--- config.mk ---
export PLATFORM = asap7
export DESIGN_NAME = mem_arbiter
export DESIGN_NICKNAME = d
export VERILOG_FILES = /design/src/rtl/mem_arbiter.sv
export SDC_FILE = /design/constraint.sdc
export NUM_CORES = 1
export LEC_CHECK = 0
export ABC_AREA = 0
export BUFFER_PORTS_ARGS = -buffer_cell BUFx2_ASAP7_75t_R
export CAP_MARGIN = 30
export CORE_ASPECT_RATIO = 0.6
export CORE_UTILIZATION = 51
export CORNER = TC
export DETAILED_ROUTE_END_ITERATION = 7
export GPL_ROUTABILITY_DRIVEN = 0
export PLACE_DENSITY = 0.81
export SLEW_MARGIN = 20
export SYNTH_ARGS = -nofsm -noshare
export SYNTH_HDL_FRONTEND = slang
export SYNTH_SLANG_ARGS = --single-unit
--- constraint.sdc ---
# times in ps, capacitances in fF
create_clock -name clk -period 276 [get_ports clk]
set_clock_uncertainty 10 [all_clocks]
set_input_delay 41.4 -clock clk [delete_from_list [all_inputs] [get_ports clk]]
set_output_delay 41.4 -clock clk [all_outputs]
set_load 2 [all_outputs]
--- src/rtl/mem_arbiter.sv ---
// Two-port (fetch/data) arbiter and sequencer for a single fixed-latency unified memory.
// Optional I-side starvation guard is enabled by defining MEM_ARB_STARVE_GUARD_EN.
module mem_arbiter #(
  parameter int LATENCY = 4
) (
  input  logic        clk,
  input  logic        rst_n,
  input  logic        i_req,
  input  logic [15:0] i_addr,
  output logic [15:0] i_rdata,
  output logic        i_valid,
  input  logic        d_req,
  input  logic        d_wr,
  input  logic [15:0] d_addr,
  input  logic [15:0] d_wdata,
  output logic [15:0] d_rdata,
  output logic        d_valid,
  output logic        mem_en,
  output logic        mem_wr,
  output logic [15:0] mem_addr,
  output logic [15:0] mem_wdata,
  input  logic [15:0] mem_rdata
);

  typedef enum logic [1:0] {IDLE, ISSUE, WAIT, RESP} state_t;

  state_t     state;
  logic [3:0] cnt;
  logic       owner;
  logic       is_store;
  logic       grant_d;

`ifdef MEM_ARB_STARVE_GUARD_EN
  logic [1:0] starve;

  // After two D grants that bypassed a waiting I request, the next contended grant goes to I.
  always_comb begin
    grant_d = d_req && !(i_req && (starve == 2'd2));
  end
`else
  always_comb begin
    grant_d = d_req;
  end
`endif

  always_ff @(posedge clk) begin
    if (!rst_n) begin
      state     <= IDLE;
      cnt       <= 4'd0;
      owner     <= 1'b0;
      is_store  <= 1'b0;
      i_rdata   <= 16'h0000;
      i_valid   <= 1'b0;
      d_rdata   <= 16'h0000;
      d_valid   <= 1'b0;
      mem_en    <= 1'b0;
      mem_wr    <= 1'b0;
      mem_addr  <= 16'h0000;
      mem_wdata <= 16'h0000;
`ifdef MEM_ARB_STARVE_GUARD_EN
      starve    <= 2'd0;
`endif
    end else begin
      i_valid <= 1'b0;
      d_valid <= 1'b0;
      case (state)
        IDLE: begin
          if (i_req || d_req) begin
            owner     <= grant_d;
            is_store  <= grant_d && d_wr;
            mem_en    <= 1'b1;
            mem_wr    <= grant_d && d_wr;
            mem_addr  <= grant_d ? d_addr : i_addr;
            mem_wdata <= grant_d ? d_wdata : 16'h0000;
            state     <= ISSUE;
`ifdef MEM_ARB_STARVE_GUARD_EN
            if (!grant_d) begin
              starve <= 2'd0;
            end else if (i_req) begin
              starve <= starve + 2'd1;
            end
`endif
          end
        end
        ISSUE: begin
          mem_en <= 1'b0;
          mem_wr <= 1'b0;
          cnt    <= 4'(LATENCY);
          state  <= WAIT;
        end
        WAIT: begin
          if (cnt == 4'd1) begin
            if (!is_store) begin
              if (owner) begin
                d_rdata <= mem_rdata;
              end else begin
                i_rdata <= mem_rdata;
              end
            end
            // The pulse is launched here so that it is visible during RESP.
            d_valid <= owner;
            i_valid <= !owner;
            cnt     <= 4'd0;
            state   <= RESP;
          end else begin
            cnt <= cnt - 4'd1;
          end
        end
        RESP: begin
          state <= IDLE;
        end
        default: begin
          state <= IDLE;
        end
      endcase
    end
  end

endmodule
* Word-level counts from Yosys, hierarchy flattened *
Cells that the tools add are included.

word-level totals
  input port bits = 69
  register bits after elaboration = 76

cells by class
  bitwise gates (word level) = 2
  equality and inequality tests = 6
  add/sub/neg operators = 1
  reductions and logical operators = 12
  mux-type cells = 11

operators by type and width
  operator                                                                count
  16-bit 2-to-1 mux                                                       2
  2-bit case mux with 4 select lines                                      1
  4-bit case mux with 2 select lines                                      1
  4-bit AND reduction                                                     2
  2-bit AND reduction                                                     3
  2-bit equality test (second input constant)                             2
  4-bit by 1-bit equality test with 1-bit output (second input constant)  1
  2-bit 2-to-1 mux                                                        2
  4-bit 2-to-1 mux                                                        1
  2-bit != test (second input constant)                                   2
  1-bit case mux with 2 select lines                                      2
  2-bit nonzero test                                                      2
  4-bit by 1-bit subtractor with 4-bit output (second input constant)     1
  3-bit AND reduction                                                     1
  2-bit by 1-bit equality test with 1-bit output (second input constant)  1
  2-bit logical NOT                                                       1
  1-bit 2-to-1 mux                                                        2
  1-bit NOT                                                               2
  1-bit logical AND                                                       1
  1-bit logical NOT                                                       1
  1-bit logical OR                                                        1

* Logic depth before layout (Yosys ltp) *
Gate-level depths: netlist of run 1.

  depth in word-level cells = 3
  depth in mapped cells = 6
  gate-level depth less buffers = 4

* Worst setup path after synthesis of run 1 *
No wires, ideal clock.

  kind = reg-to-reg
  start = reg cnt[0]
  end = reg d_rdata[13]
  slack = 33.7 ps
  path buffers = 2
  required time = 245.9 ps
  arrival = 212.2 ps
  stages on the path, launching flop included = 7
  path through = DFFHQNx1 INVx2 AND4x1 BUFx3 BUFx3 AO21x1 OA211x2

between the ends
  longest elaborated chain between the ends = 2

RTL lines
  item                                            line  RTL
  start: declaration                              28    logic [3:0] cnt;
  start signal: assignment                        88    cnt <= 4'(LATENCY);
  start signal: assignment                        106   cnt <= cnt - 4'd1;
  4-bit by 1-bit equality test with 1-bit output  92    if (cnt == 4'd1) begin
  4-bit AND reduction (no source line)            n/a
  end signal: assignment                          95    d_rdata <= mem_rdata;
  end: declaration                                16    output logic [15:0] d_rdata,

Every way passes these cells.
A chain may end at the register's enable or synchronous reset.

* Worst setup path in the final report of run 1 *
  start = reg state[1]
  end = reg mem_wdata[10]

between the ends
  longest elaborated chain between the ends = 2

RTL lines
  item                                  line  RTL
  start: declaration                    27    state_t state;
  start signal: assignment              48    state <= IDLE;
  start signal: assignment              75    state <= ISSUE;
  start signal: assignment              89    state <= WAIT;
  2-bit logical NOT                     66    case (state)
  2-bit AND reduction (no source line)  n/a
  end signal: assignment                74    mem_wdata <= grant_d ? d_wdata : 16'h0000;
  end: declaration                      21    output logic [15:0] mem_wdata,

Every way passes these cells.

==> flow_summary.rst, run 1 <==
.. list-table::
   :header-rows: 1

   * - Metric
     - Value
   * - Result of the run
     - finished, final reports clean
   * - Die width
     - 14.85 µm
   * - Number of vias per cell
     - 6.785
   * - Maximum clock insertion buffer count
     - 2
   * - M3 layer wire length in the routed design
     - 482 µm
   * - Worst setup path category
     - reg2reg
   * - Port buffer count
     - 136
   * - Antenna diodes
     - 0
   * - Endpoint of the worst-slack reg-to-reg timing path
     - mem_wdata[10]
   * - Global-route usage over all layers
     - 9.549%
   * - Start of the worst register-to-register path
     - state[1]
   * - Via count of the first global-routing pass
     - 3714
   * - Number of nets with antenna violations after detailed routing
     - 0
   * - CP Capture Type
     - flop
   * - Vias
     - 4139
   * - Count of buffers added by post-CTS timing repair for setup
     - 0
   * - Final setup viols
     - 0
   * - Net count of the finished layout
     - 618
   * - Count of max-cap constraint violations
     - 0
   * - Hold Crit Class
     - in2reg
   * - Top cell type's share of synthesized area
     - 43.83%
   * - Maximum level of the CTS H-tree
     - 3
   * - Cells after synthesis
     - 407
   * - Maximum number of pins on one net before global-route repair
     - 41
   * - Peak fanout along the critical path
     - 40
   * - FF+latch count, synth
     - 76
   * - Top post-synthesis cells by area
     - DFFHQNx1, OA211x2, AND2x2
   * - Post-synthesis to final-layout area growth
     - 27.57%
   * - Wl on M2
     - 447 µm
   * - Placement row count
     - 28
   * - Share of the yosys chip area belonging to registers
     - 43.83%
   * - Hold path depth
     - 3
   * - Final number of hold-violating endpoints
     - 0
   * - M4 WL post-DR
     - 140 µm
   * - RSZ-0062 raised after global routing
     - false
   * - DP Area
     - 60.64 µm²
   * - Arrival @ worst endpoint
     - 307 ps
   * - Worst Max-Slew Pin Slew
     - 115.4 ps
   * - Total power per unit cell area
     - 13810 nW/µm²
   * - Worst setup SP type
     - flop
   * - TritonCTS clock tree
     - done
   * - Endpoint required time on the critical path
     - 318 ps
   * - Cts repair resizes
     - 0
   * - Number of cells in the finished layout apart from fillers
     - 610
   * - Number of DRC violations after detailed routing
     - 0
   * - Clock root buffer
     - BUFx4
   * - Die extent in y
     - 9.712 µm
   * - Fin crit period
     - 264.8 ps
   * - Post-synthesis cell area
     - 50.56 µm²
   * - Accumulated negative setup slack
     - 0 ps
   * - Fin. max-slew vios
     - 0
   * - Reg clk slew, reported paths
     - 24 ps
   * - Nets in the synthesized netlist
     - 476
   * - Max Fclk
     - 3777 MHz
   * - Half-perimeter wire length after placement
     - 822.9 µm
   * - TritonRoute pass-1 iters
     - 2
   * - Number of cells traversed by the worst register-to-register path
     - 5
   * - Peak supply drop
     - 0.004496 V
   * - Placeable core area
     - 96.75 µm²
   * - Hold path start
     - d_wdata[5]
   * - Design Area, Final
     - 64.50 µm²
   * - Leakage power
     - 63.07 nW
   * - Part of the cycle the worst path needs
     - 95.94%
   * - Cell type with the largest total area after synthesis
     - DFFHQNx1
   * - Overall power after layout
     - 890.9 µW
   * - Sum of routed wire length over all layers
     - 1135 µm
   * - Syn_area_per_cell
     - 0.1242 µm²
   * - Routed wire length per instance
     - 1.861 µm
   * - Fraction of layout instances using a drive strength above 1
     - 51.44%
   * - Total Die Area
     - 144.3 µm²
   * - Register-to-register setup slack
     - 11 ps
   * - Number of placed instances with taps included
     - 578
   * - Ys Warns
     - 1
   * - Sink count of the clock tree
     - 76
   * - Number of ports placed on the die boundary
     - 137
   * - Distinct cells, synth
     - 27
   * - Residual overflow from global routing
     - 0
   * - Clk Latency, worst-skew pair
     - 64 ps
   * - DRT iter0 DRCs
     - 94
   * - First-pass GRT wire length
     - 1812 µm
   * - Tightest slew margin relative to the limit
     - 63.95%
   * - Effective utilization at floorplan
     - 52.26%
   * - Destination of the worst hold path
     - mem_wdata[5]
   * - Number of buffers created by CTS
     - 9
registers in the layout, indices dropped and copies added, names as in the netlist, 2 cells and up:
signal and cells:
cnt 4, d_rdata 16, i_rdata 16, mem_addr 16, mem_wdata 16, state 2
cells by family (layout without fill, tap and decap cells):
kind of cell           after synthesis  after routing  share of synthesized area [%]
AO/OA/AOI/OAI                      128            128                          26.73
buffers and inverters              110            257                          12.57
AND/OR/NAND/NOR                     91             91                          16.23
flip-flops                          76             76                          43.83
XOR/XNOR                             2              2                         0.6344
cells in the final DEF, fill, tap and decap left out, drive strengths merged, types with 3 or more instances in the layout:
cell,netlist,final
DFFHQN,76,76
AND2,41,41
AO21,37,37
OA211,34,34
INV,77,79
AO32,16,16
AND3,20,20
OR3,3,3
AOI21,17,17
AND4,6,6
BUF,33,178
NAND2,17,17
OA21,23,23
Yosys cell counts:
| cell | n |
|---|---|
| AND2x2 | 40 |
| AND2x4 | 1 |
| AND3x1 | 20 |
| AND4x1 | 6 |
| AND5x1 | 1 |
| AO21x1 | 37 |
| AO32x1 | 16 |
| AOI21x1 | 17 |
| BUFx2 | 19 |
| BUFx3 | 7 |
| BUFx4f | 3 |
| BUFx6f | 4 |
| DFFHQNx1 | 76 |
| INVx1 | 74 |
| INVx2 | 2 |
| INVx3 | 1 |
| NAND2x1 | 16 |
| NAND2x2 | 1 |
| NOR2x1 | 1 |
| OA211x2 | 34 |
| OA21x2 | 23 |
| OAI21x1 | 1 |
| OR2x2 | 1 |
| OR3x1 | 3 |
| OR4x1 | 1 |
| XNOR2x2 | 1 |
| XOR2x2 | 1 |
layer usage:
layer / vias up / share of wire [%] / global-route usage (%)
M1: 1632 / - / -
M2: 2104 / 39 / 22.63
M3: 312 / 42 / 16.22
M4: 91 / 12 / 4.794
M5: 0 / 5.6 / 3.459
M6: 0 / 0 / 0
M7: - / 0 / 0
worst max path at each step:
stage,startpoint,end,slack [ps],depth (start not counted)
3_5_place_dp,state[1],mem_wdata[10],17,5
6_report,state[1],mem_wdata[10],11,5
2_1_floorplan,cnt[0],d_rdata[13],34,6
5_1_grt,state[1],mem_wdata[10],7,5
4_1_cts,state[1],mem_wdata[10],15,5
3_3_place_gp,state[1],mem_wdata[13],22,5
stage by stage:
step | utilization (%) | hold WS, ps | setup WS, ps
floorplan | - | 47.14 | 33.72
global placement | 62.67 | 49.74 | 21.74
detailed placement | 62.67 | 50.40 | 16.63
CTS | 66.59 | 0.1804 | 14.70
global route | 66.67 | 2.328 | 6.898
finish | 66.67 | 5.822 | 11.22
area by class of cell:
cell class              count  area [µm²]
clock inverters             2      0.1458
well taps                  56       1.633
flip-flops and latches     76       22.16
fillers                   496       32.25
multi-input cells         221       22.05
repair buffers            164       12.54
clock buffers              14       2.552
inverters                  77       3.426
timing repair:
item                                    in CTS  in global routing
hold buffers                                15                  1
endpoints found under the hold margin       15                  1
endpoints found under the setup margin       0                  0
power breakdown:
| part | internal [mW] | total [mW] | switching [mW] | leakage [nW] |
|---|---|---|---|---|
| registers | 0.361 | 0.379 | 0.0175 | 16.9 |
| clock network | 0.191 | 0.310 | 0.119 | 3.82 |
| logic | 0.0996 | 0.203 | 0.103 | 42.4 |
worst max-delay path: stages (launching register included):
cell	delay, ps
DFFHQNx1	80
AND2x4	43
OAI21x1	15
BUFx6f	37
AO32x1	38
AND2x2	21
No activity file was read; power rests on OpenSTA's default activity.
==> run 2, diff against run 1 <==
--- a/config.mk
+++ b/config.mk
@@ -9,11 +9,11 @@
 export BUFFER_PORTS_ARGS = -buffer_cell BUFx2_ASAP7_75t_R
 export CAP_MARGIN = 30
 export CORE_ASPECT_RATIO = 0.6
-export CORE_UTILIZATION = 51
+export CORE_UTILIZATION = 55
 export CORNER = TC
 export DETAILED_ROUTE_END_ITERATION = 7
 export GPL_ROUTABILITY_DRIVEN = 0
-export PLACE_DENSITY = 0.81
+export PLACE_DENSITY = 0.86
 export SLEW_MARGIN = 20
 export SYNTH_ARGS = -nofsm -noshare
 export SYNTH_HDL_FRONTEND = slang
==> constraint.sdc (replaced) <==
# times in ps, capacitances in fF
create_clock -name clk -period 340 [get_ports clk]
set_clock_uncertainty 10 [all_clocks]
set_input_delay 34 -clock clk [delete_from_list [all_inputs] [get_ports clk]]
set_output_delay 34 -clock clk [all_outputs]
set_load 2 [all_outputs]
==> run 2 against run 1 <==
  * Critical path depth unchanged
  * Combinational power fell by 17%
  * Non-clock buffer count up 18
  * Clock-buffer cell count shrank 2
  * Die area shrank 6.0%
  * First-iteration DRC count rose by 47%
  * Global-route usage is 1.0 points higher
  * Clock power is 47% lower
  * Design area about the same
==> flow_summary.rst, run 2 (same netlist as run 1, synthesis figures left out) <==
.. list-table::
   :header-rows: 1

   * - Metric
     - Value
   * - Leakage power
     - 62.23 nW
   * - Highest routed metal layer
     - M5
   * - DRT iter0 DRCs
     - 138
   * - Internal Pwr Total
     - 456.5 µW
   * - Placement row count
     - 27
   * - Endpoint of the worst-slack reg-to-reg timing path
     - i_rdata[8]
   * - Sum of routed wire length over all layers
     - 1147 µm
   * - Worst setup SP type
     - flop
   * - Half-perimeter wire length after placement
     - 812.1 µm
   * - Peak supply drop
     - 0.002885 V
   * - Most frequent cells in the layout
     - BUFx2, DFFHQNx1, INVx1
   * - Residual overflow from global routing
     - 0
   * - Number of DRC violations after detailed routing
     - 0
   * - Global-route usage over all layers
     - 10.56%
   * - M3 layer wire length in the routed design
     - 499 µm
   * - CP Cell Sequence
     - INVx3 -> AND4x1 -> BUFx6f -> AND3x1 -> OA21x2
   * - Most common cell after layout, fill and taps aside
     - BUFx2
   * - CP Capture Type
     - flop
   * - CP Depth
     - 5
   * - Post-synthesis to final-layout area growth
     - 27.51%
   * - Port buffer count
     - 136
   * - Net count of the finished layout
     - 636
   * - Via count of the first global-routing pass
     - 3831
   * - Number of cells in the finished layout apart from fillers
     - 623
   * - Vias
     - 4230
   * - Start of the worst register-to-register path
     - state[1]
   * - Total Die Area
     - 135.5 µm²
   * - Endpoint required time on the critical path
     - 381 ps
   * - Arrival @ worst endpoint
     - 343 ps
   * - Maximum level of the CTS H-tree
     - 3
   * - Die width
     - 14.38 µm
   * - Number of placed instances with taps included
     - 577
   * - Power share of the sequential group
     - 48.0%
   * - Routed wire length per instance
     - 1.841 µm
   * - Count of max-cap constraint violations
     - 0
   * - Largest stage delay on the critical path
     - 80 ps
   * - Clk Latency, worst-skew pair
     - 64 ps
   * - Number of cells traversed by the worst register-to-register path
     - 5
   * - Number of ports placed on the die boundary
     - 137
   * - Reg clk slew, reported paths
     - 24 ps
   * - Fin util
     - 71.83%
   * - Peak fanout along the critical path
     - 11
   * - Effective utilization at floorplan
     - 56.34%
   * - Number of nets with antenna violations after detailed routing
     - 0
   * - Crit path from
     - state[1]
   * - Maximum number of pins on one net before global-route repair
     - 45
   * - Power share of the clock group
     - 25.6%
   * - RSZ-0062 raised after global routing
     - false
   * - Result of the run
     - finished, final reports clean
   * - Fin. max-slew vios
     - 0
   * - First-pass GRT wire length
     - 1829 µm
   * - Comb pwr share
     - 26.4%
   * - Final number of hold-violating endpoints
     - 0
   * - Net switching fraction of the power
     - 28.72%
   * - Capture point of the worst path
     - i_rdata[8]
   * - Accumulated negative setup slack
     - 0 ps
   * - Buffer and inverter count on the worst path
     - 2
   * - Maximum clock insertion buffer count
     - 2
   * - Number of buffers created by CTS
     - 9
   * - Clock root buffer
     - BUFx4
   * - Worst setup path category
     - reg2reg
   * - Final setup viols
     - 0
   * - Hold Crit Class
     - in2reg
   * - Overall power after layout
     - 640.5 µW
   * - Tightest slew margin relative to the limit
     - 55.77%
   * - Total power per unit cell area
     - 9935 nW/µm²
   * - Fin crit period
     - 301.9 ps
   * - Family with the most delay on the worst path
     - simple AND/OR/NAND/NOR gates
   * - Cell at the slowest stage of the critical path
     - AND4x1
   * - Placeable core area
     - 89.75 µm²
   * - Worst Max-Slew Pin Slew
     - 141.5 ps
   * - Antenna diodes
     - 0
   * - Sink count of the clock tree
     - 76
   * - M4 WL post-DR
     - 139 µm
   * - TritonRoute pass-1 iters
     - 4
   * - Wl on M2
     - 439 µm
   * - Part of the cycle the worst path needs
     - 88.79%
   * - TritonCTS clock tree
     - done
   * - Number of vias per cell
     - 6.790
   * - Die extent in y
     - 9.427 µm
   * - Power dissipated by switching net loads
     - 184.0 µW
   * - Register-to-register setup slack
     - 38 ps
   * - Max Fclk
     - 3312 MHz
   * - Fraction of layout instances using a drive strength above 1
     - 52.72%
-- run 2: changes by cell type in the layout (fill, tap and decap cells not counted) --
| cell | change |
|---|---|
| BUFx2 | +17 |
| BUFx10 | +1 |
| BUFx3 | +3 |
| INVx3 | -1 |
| BUFx6f | -2 |
| BUFx24 | -3 |
-- run 2: layer usage --
metal	track usage, %	vias up
M1	-	1665
M6	0	0
M7	0	-
M3	18.28	336
M5	4.322	0
M4	4.064	88
M2	25.22	2141
-- run 2: worst min path at each step --
stage | end | cells after the start | start
2_1_floorplan | d_rdata[0] | 1 | mem_rdata[0]
3_3_place_gp | i_valid | 1 | owner
3_5_place_dp | i_valid | 1 | owner
4_1_cts | mem_wdata[14] | 3 | d_wdata[14]
5_1_grt | d_rdata[14] | 3 | mem_rdata[14]
6_report | d_rdata[14] | 3 | mem_rdata[14]
-- run 2: stage by stage --
| stage | setup WS (ps) | instance area (µm²) | hold slack [ps] |
|---|---|---|---|
| 3_3_place_gp | 45.34 | 60.55 | 51.39 |
| 4_1_cts | 41.52 | 64.11 | 0.1525 |
| 3_5_place_dp | 40.56 | 60.55 | 51.52 |
| 2_1_floorplan | 97.72 | 50.56 | 43.40 |
| 6_report | 38.10 | 64.47 | 8.026 |
| 5_1_grt | 28.85 | 64.47 | 5.150 |
-- run 2: worst min-delay path, cell delays in order --
cell and delay, ps:
BUFx2 15, BUFx2 18, OA211x2 30
-- run 2: what timing repair did --
item / in CTS / in global routing
setup buffers: 0 / 0
endpoints found under the hold margin: 44 / 5
resized for setup: 0 / 0
hold buffers: 28 / 5
-- run 2: power groups by stage --
stage          combinational [mW]  sequential [mW]  clock [mW]
3_3_place_gp                0.160            0.318           0
4_1_cts                     0.168            0.307       0.165
6_report                    0.169            0.307       0.164
2_1_floorplan               0.126            0.316           0
5_1_grt                     0.177            0.308       0.173
3_5_place_dp                0.161            0.318           0
-- run 2: area by class of cell --
| class | count | area, µm² |
|---|---|---|
| fillers | 452 | 25.28 |
| flip-flops and latches | 76 | 22.16 |
| multi-input cells | 221 | 22.05 |
| repair buffers | 182 | 13.75 |
| inverters | 77 | 3.426 |
| well taps | 54 | 1.575 |
| clock buffers | 12 | 1.443 |
| clock inverters | 1 | 0.07290 |
==> run 3, diff against run 2 <==
--- a/config.mk
+++ b/config.mk
@@ -5,15 +5,16 @@
 export SDC_FILE = /design/constraint.sdc
 export NUM_CORES = 1
 export LEC_CHECK = 0
-export ABC_AREA = 0
+export ABC_AREA = 1
 export BUFFER_PORTS_ARGS = -buffer_cell BUFx2_ASAP7_75t_R
-export CAP_MARGIN = 30
+export CAP_MARGIN = 20
 export CORE_ASPECT_RATIO = 0.6
-export CORE_UTILIZATION = 55
+export CORE_UTILIZATION = 57
 export CORNER = TC
 export DETAILED_ROUTE_END_ITERATION = 7
 export GPL_ROUTABILITY_DRIVEN = 0
-export PLACE_DENSITY = 0.86
+export PLACE_DENSITY = 0.88
+export REMOVE_ABC_BUFFERS = 1
 export SLEW_MARGIN = 20
 export SYNTH_ARGS = -nofsm -noshare
 export SYNTH_HDL_FRONTEND = slang
==> run 3 against run 2 <==
  * Combinational power about the same
  * Largest power group unchanged
  * Non-clock buffer count rose by 30
  * Design area increased by 14%
  * Sequential share of layout area shrank 4.2 points
  * Maximum frequency up 12%
  * Die area is 6.6% higher
  * Register-to-register slack gained 31 ps
  * Critical endpoint is now d_rdata[8]
==> flow_summary.rst, run 3 <==
.. list-table::
   :header-rows: 1

   * - Metric
     - Value
   * - Result of the run
     - finished, final reports clean
   * - Ys Warns
     - 1
   * - Hold slack
     - 6.379 ps
   * - Residual overflow from global routing
     - 0
   * - Number of placed instances with taps included
     - 596
   * - Fraction of layout instances using a drive strength above 1
     - 44.62%
   * - Start of the worst register-to-register path
     - cnt[1]
   * - Cells after synthesis
     - 422
   * - TritonCTS clock tree
     - done
   * - Die extent in y
     - 9.720 µm
   * - Leakage power
     - 65.35 nW
   * - DRT iter0 DRCs
     - 61
   * - Fin util
     - 75.84%
   * - Most Used Layer, Global Route
     - M2
   * - Final setup viols
     - 0
   * - Port buffer count
     - 136
   * - Cell type with the largest total area after synthesis
     - DFFHQNx1
   * - Routed wire length per instance
     - 1.704 µm
   * - Global-route usage over all layers
     - 10.04%
   * - Tightest slew margin relative to the limit
     - 64.69%
   * - Endpoint required time on the critical path
     - 380 ps
   * - Clock root buffer
     - BUFx4
   * - Fin crit period
     - 270.6 ps
   * - Global routing usage on M3
     - 17.87%
   * - Accumulated negative setup slack
     - 0 ps
   * - Pre-CTS setup slack
     - 72.34 ps
   * - First-pass GRT wire length
     - 1923 µm
   * - Number of ports placed on the die boundary
     - 137
   * - Top post-synthesis cells by area
     - DFFHQNx1, AOI21x1, NAND3x1
   * - Peak supply drop
     - 0.003416 V
   * - Final number of hold-violating endpoints
     - 0
   * - Part of the cycle the worst path needs
     - 79.60%
   * - Simple-gate area share of the yosys netlist
     - 20.04%
   * - Number of hold-repair buffers added at the cts stage
     - 65
   * - M4 Usage GRT
     - 5.413%
   * - Number of fill cells in the layout
     - 463
   * - Largest family of logic cells by synthesized area
     - compound AO/OA/AOI/OAI gates
   * - Syn_area_per_cell
     - 0.1342 µm²
   * - Number of buffers created by CTS
     - 9
   * - Parity-gate share of the synthesized area counting xor and xnor cells
     - 0%
   * - Worst setup SP type
     - flop
   * - Number of cells traversed by the worst register-to-register path
     - 6
   * - Worst Max-Slew Pin Slew
     - 113.0 ps
   * - Maximum clock insertion buffer count
     - 2
   * - Share of flip-flops with an asynchronous set or reset
     - 0%
   * - Number of cells in the finished layout apart from fillers
     - 679
   * - Most common cell after layout, fill and taps aside
     - BUFx2
   * - Total power per unit cell area
     - 9254 nW/µm²
   * - Sum of routed wire length over all layers
     - 1157 µm
   * - Maximum level of the CTS H-tree
     - 3
   * - M2 track demand over resource in global routing
     - 21.43%
   * - Endpoint of the worst-slack reg-to-reg timing path
     - d_rdata[8]
   * - Cell types with the highest counts after synthesis
     - DFFHQNx1, INVx1, AOI21x1
   * - Maximum number of pins on one net before global-route repair
     - 33
   * - Fin. max-slew vios
     - 0
   * - Distinct cells, synth
     - 28
   * - DP Area
     - 66.35 µm²
   * - Hold Crit Class
     - in2reg
   * - Net count of the finished layout
     - 687
   * - FF+latch count, synth
     - 76
   * - Post-synthesis cell area
     - 56.61 µm²
   * - Count of max-cap constraint violations
     - 0
   * - Number of nets with antenna violations after detailed routing
     - 0
   * - Worst setup path category
     - reg2reg
   * - Fraction of the mapped netlist area in compound gates
     - 28.82%
   * - Overall power after layout
     - 679.1 µW
   * - Hold path start
     - mem_rdata[9]
   * - TritonRoute pass-1 iters
     - 3
   * - Setup ws final
     - 69.35 ps
   * - Number of vias per cell
     - 6.373
   * - Half-perimeter wire length after placement
     - 820.5 µm
   * - Reg clk slew, reported paths
     - 24 ps
   * - Most instantiated flip-flop cell in the synthesis netlist
     - DFFHQNx1
   * - Destination of the worst hold path
     - i_rdata[9]
   * - Cts repair resizes
     - 0
   * - Via count of the first global-routing pass
     - 4298
   * - Sink count of the clock tree
     - 76
   * - Max Fclk
     - 3695 MHz
   * - Arrival @ worst endpoint
     - 310 ps
   * - Adder-cell share of the synthesized area
     - 0%
   * - Placeable core area
     - 96.75 µm²
   * - Effective utilization at floorplan
     - 58.51%
   * - Die width
     - 14.87 µm
   * - Register-to-register setup slack
     - 69 ps
   * - Top cell type's share of synthesized area
     - 39.14%
   * - Share of the yosys chip area belonging to registers
     - 39.14%
   * - Peak fanout along the critical path
     - 19
   * - Clk Latency, worst-skew pair
     - 63 ps
   * - RSZ-0062 raised after global routing
     - false
   * - Total Die Area
     - 144.5 µm²
   * - Most frequent cells in the layout
     - BUFx2, DFFHQNx1, INVx1
   * - Number of DRC violations after detailed routing
     - 0
   * - Post-synthesis to final-layout area growth
     - 29.62%
   * - Count of buffers added by post-CTS timing repair for setup
     - 0
   * - Hold path depth
     - 4
   * - Vias
     - 4327
   * - CP Capture Type
     - flop
   * - Placement row count
     - 28
   * - Design Area, Final
     - 73.38 µm²
   * - Antenna diodes
     - 0
## run 3: cell type report
| cell class | instances | area [µm²] | share of cell area [%] |
|---|---|---|---|
| Clock buffer | 15 | 2.070 | 2.821 |
| Clock inverter | 1 | 0.07290 | 0.09934 |
| Inverter | 81 | 3.849 | 5.245 |
| Multi-Input combinational cell | 238 | 27.66 | 37.69 |
| Sequential cell | 76 | 22.16 | 30.20 |
| Tap cell | 56 | 1.633 | 2.225 |
| Timing Repair Buffer | 212 | 15.94 | 21.72 |
## run 3: worst max-delay path: stages, from the launching register on
cell and delay (ps):
DFFHQNx1 71, NAND2x2 29, INVx1 21, NAND3x2 46, BUFx6f 44, OAI21x1 17
AOI21x1 13
## run 3: cell families after synthesis
group / Yosys count
AO/OA/AOI/OAI: 142
buffers and inverters: 108
flip-flops: 76
AND/OR/NAND/NOR: 96
## run 3: power breakdown
| part | switching, mW | internal (mW) | total (mW) |
|---|---|---|---|
| clock | 0.0919 | 0.116 | 0.208 |
| sequential | 0.0126 | 0.289 | 0.301 |
| combinational | 0.0992 | 0.0707 | 0.170 |
| total | 0.204 | 0.475 | 0.679 |
## run 3: how the worst max path moves through the flow
stage                       from     endpoint  cells after the start
after floorplan            rst_n     state[0]                      3
after global placement    cnt[1]  d_rdata[12]                      6
after detailed placement  cnt[1]   d_rdata[8]                      6
after CTS                 cnt[1]   d_rdata[8]                      6
after global routing      cnt[1]  d_rdata[11]                      6
final                     cnt[1]   d_rdata[8]                      6
## run 3: per-layer routing
metal | vias to the layer above | share of wire, % | wire length (µm)
M1 | 1753 | - | -
M5 | 0 | 6.6 | 76
M4 | 82 | 11 | 126
M6 | 0 | 0 | 0
M7 | - | 0 | 0
M3 | 264 | 44 | 511
M2 | 2228 | 38 | 443
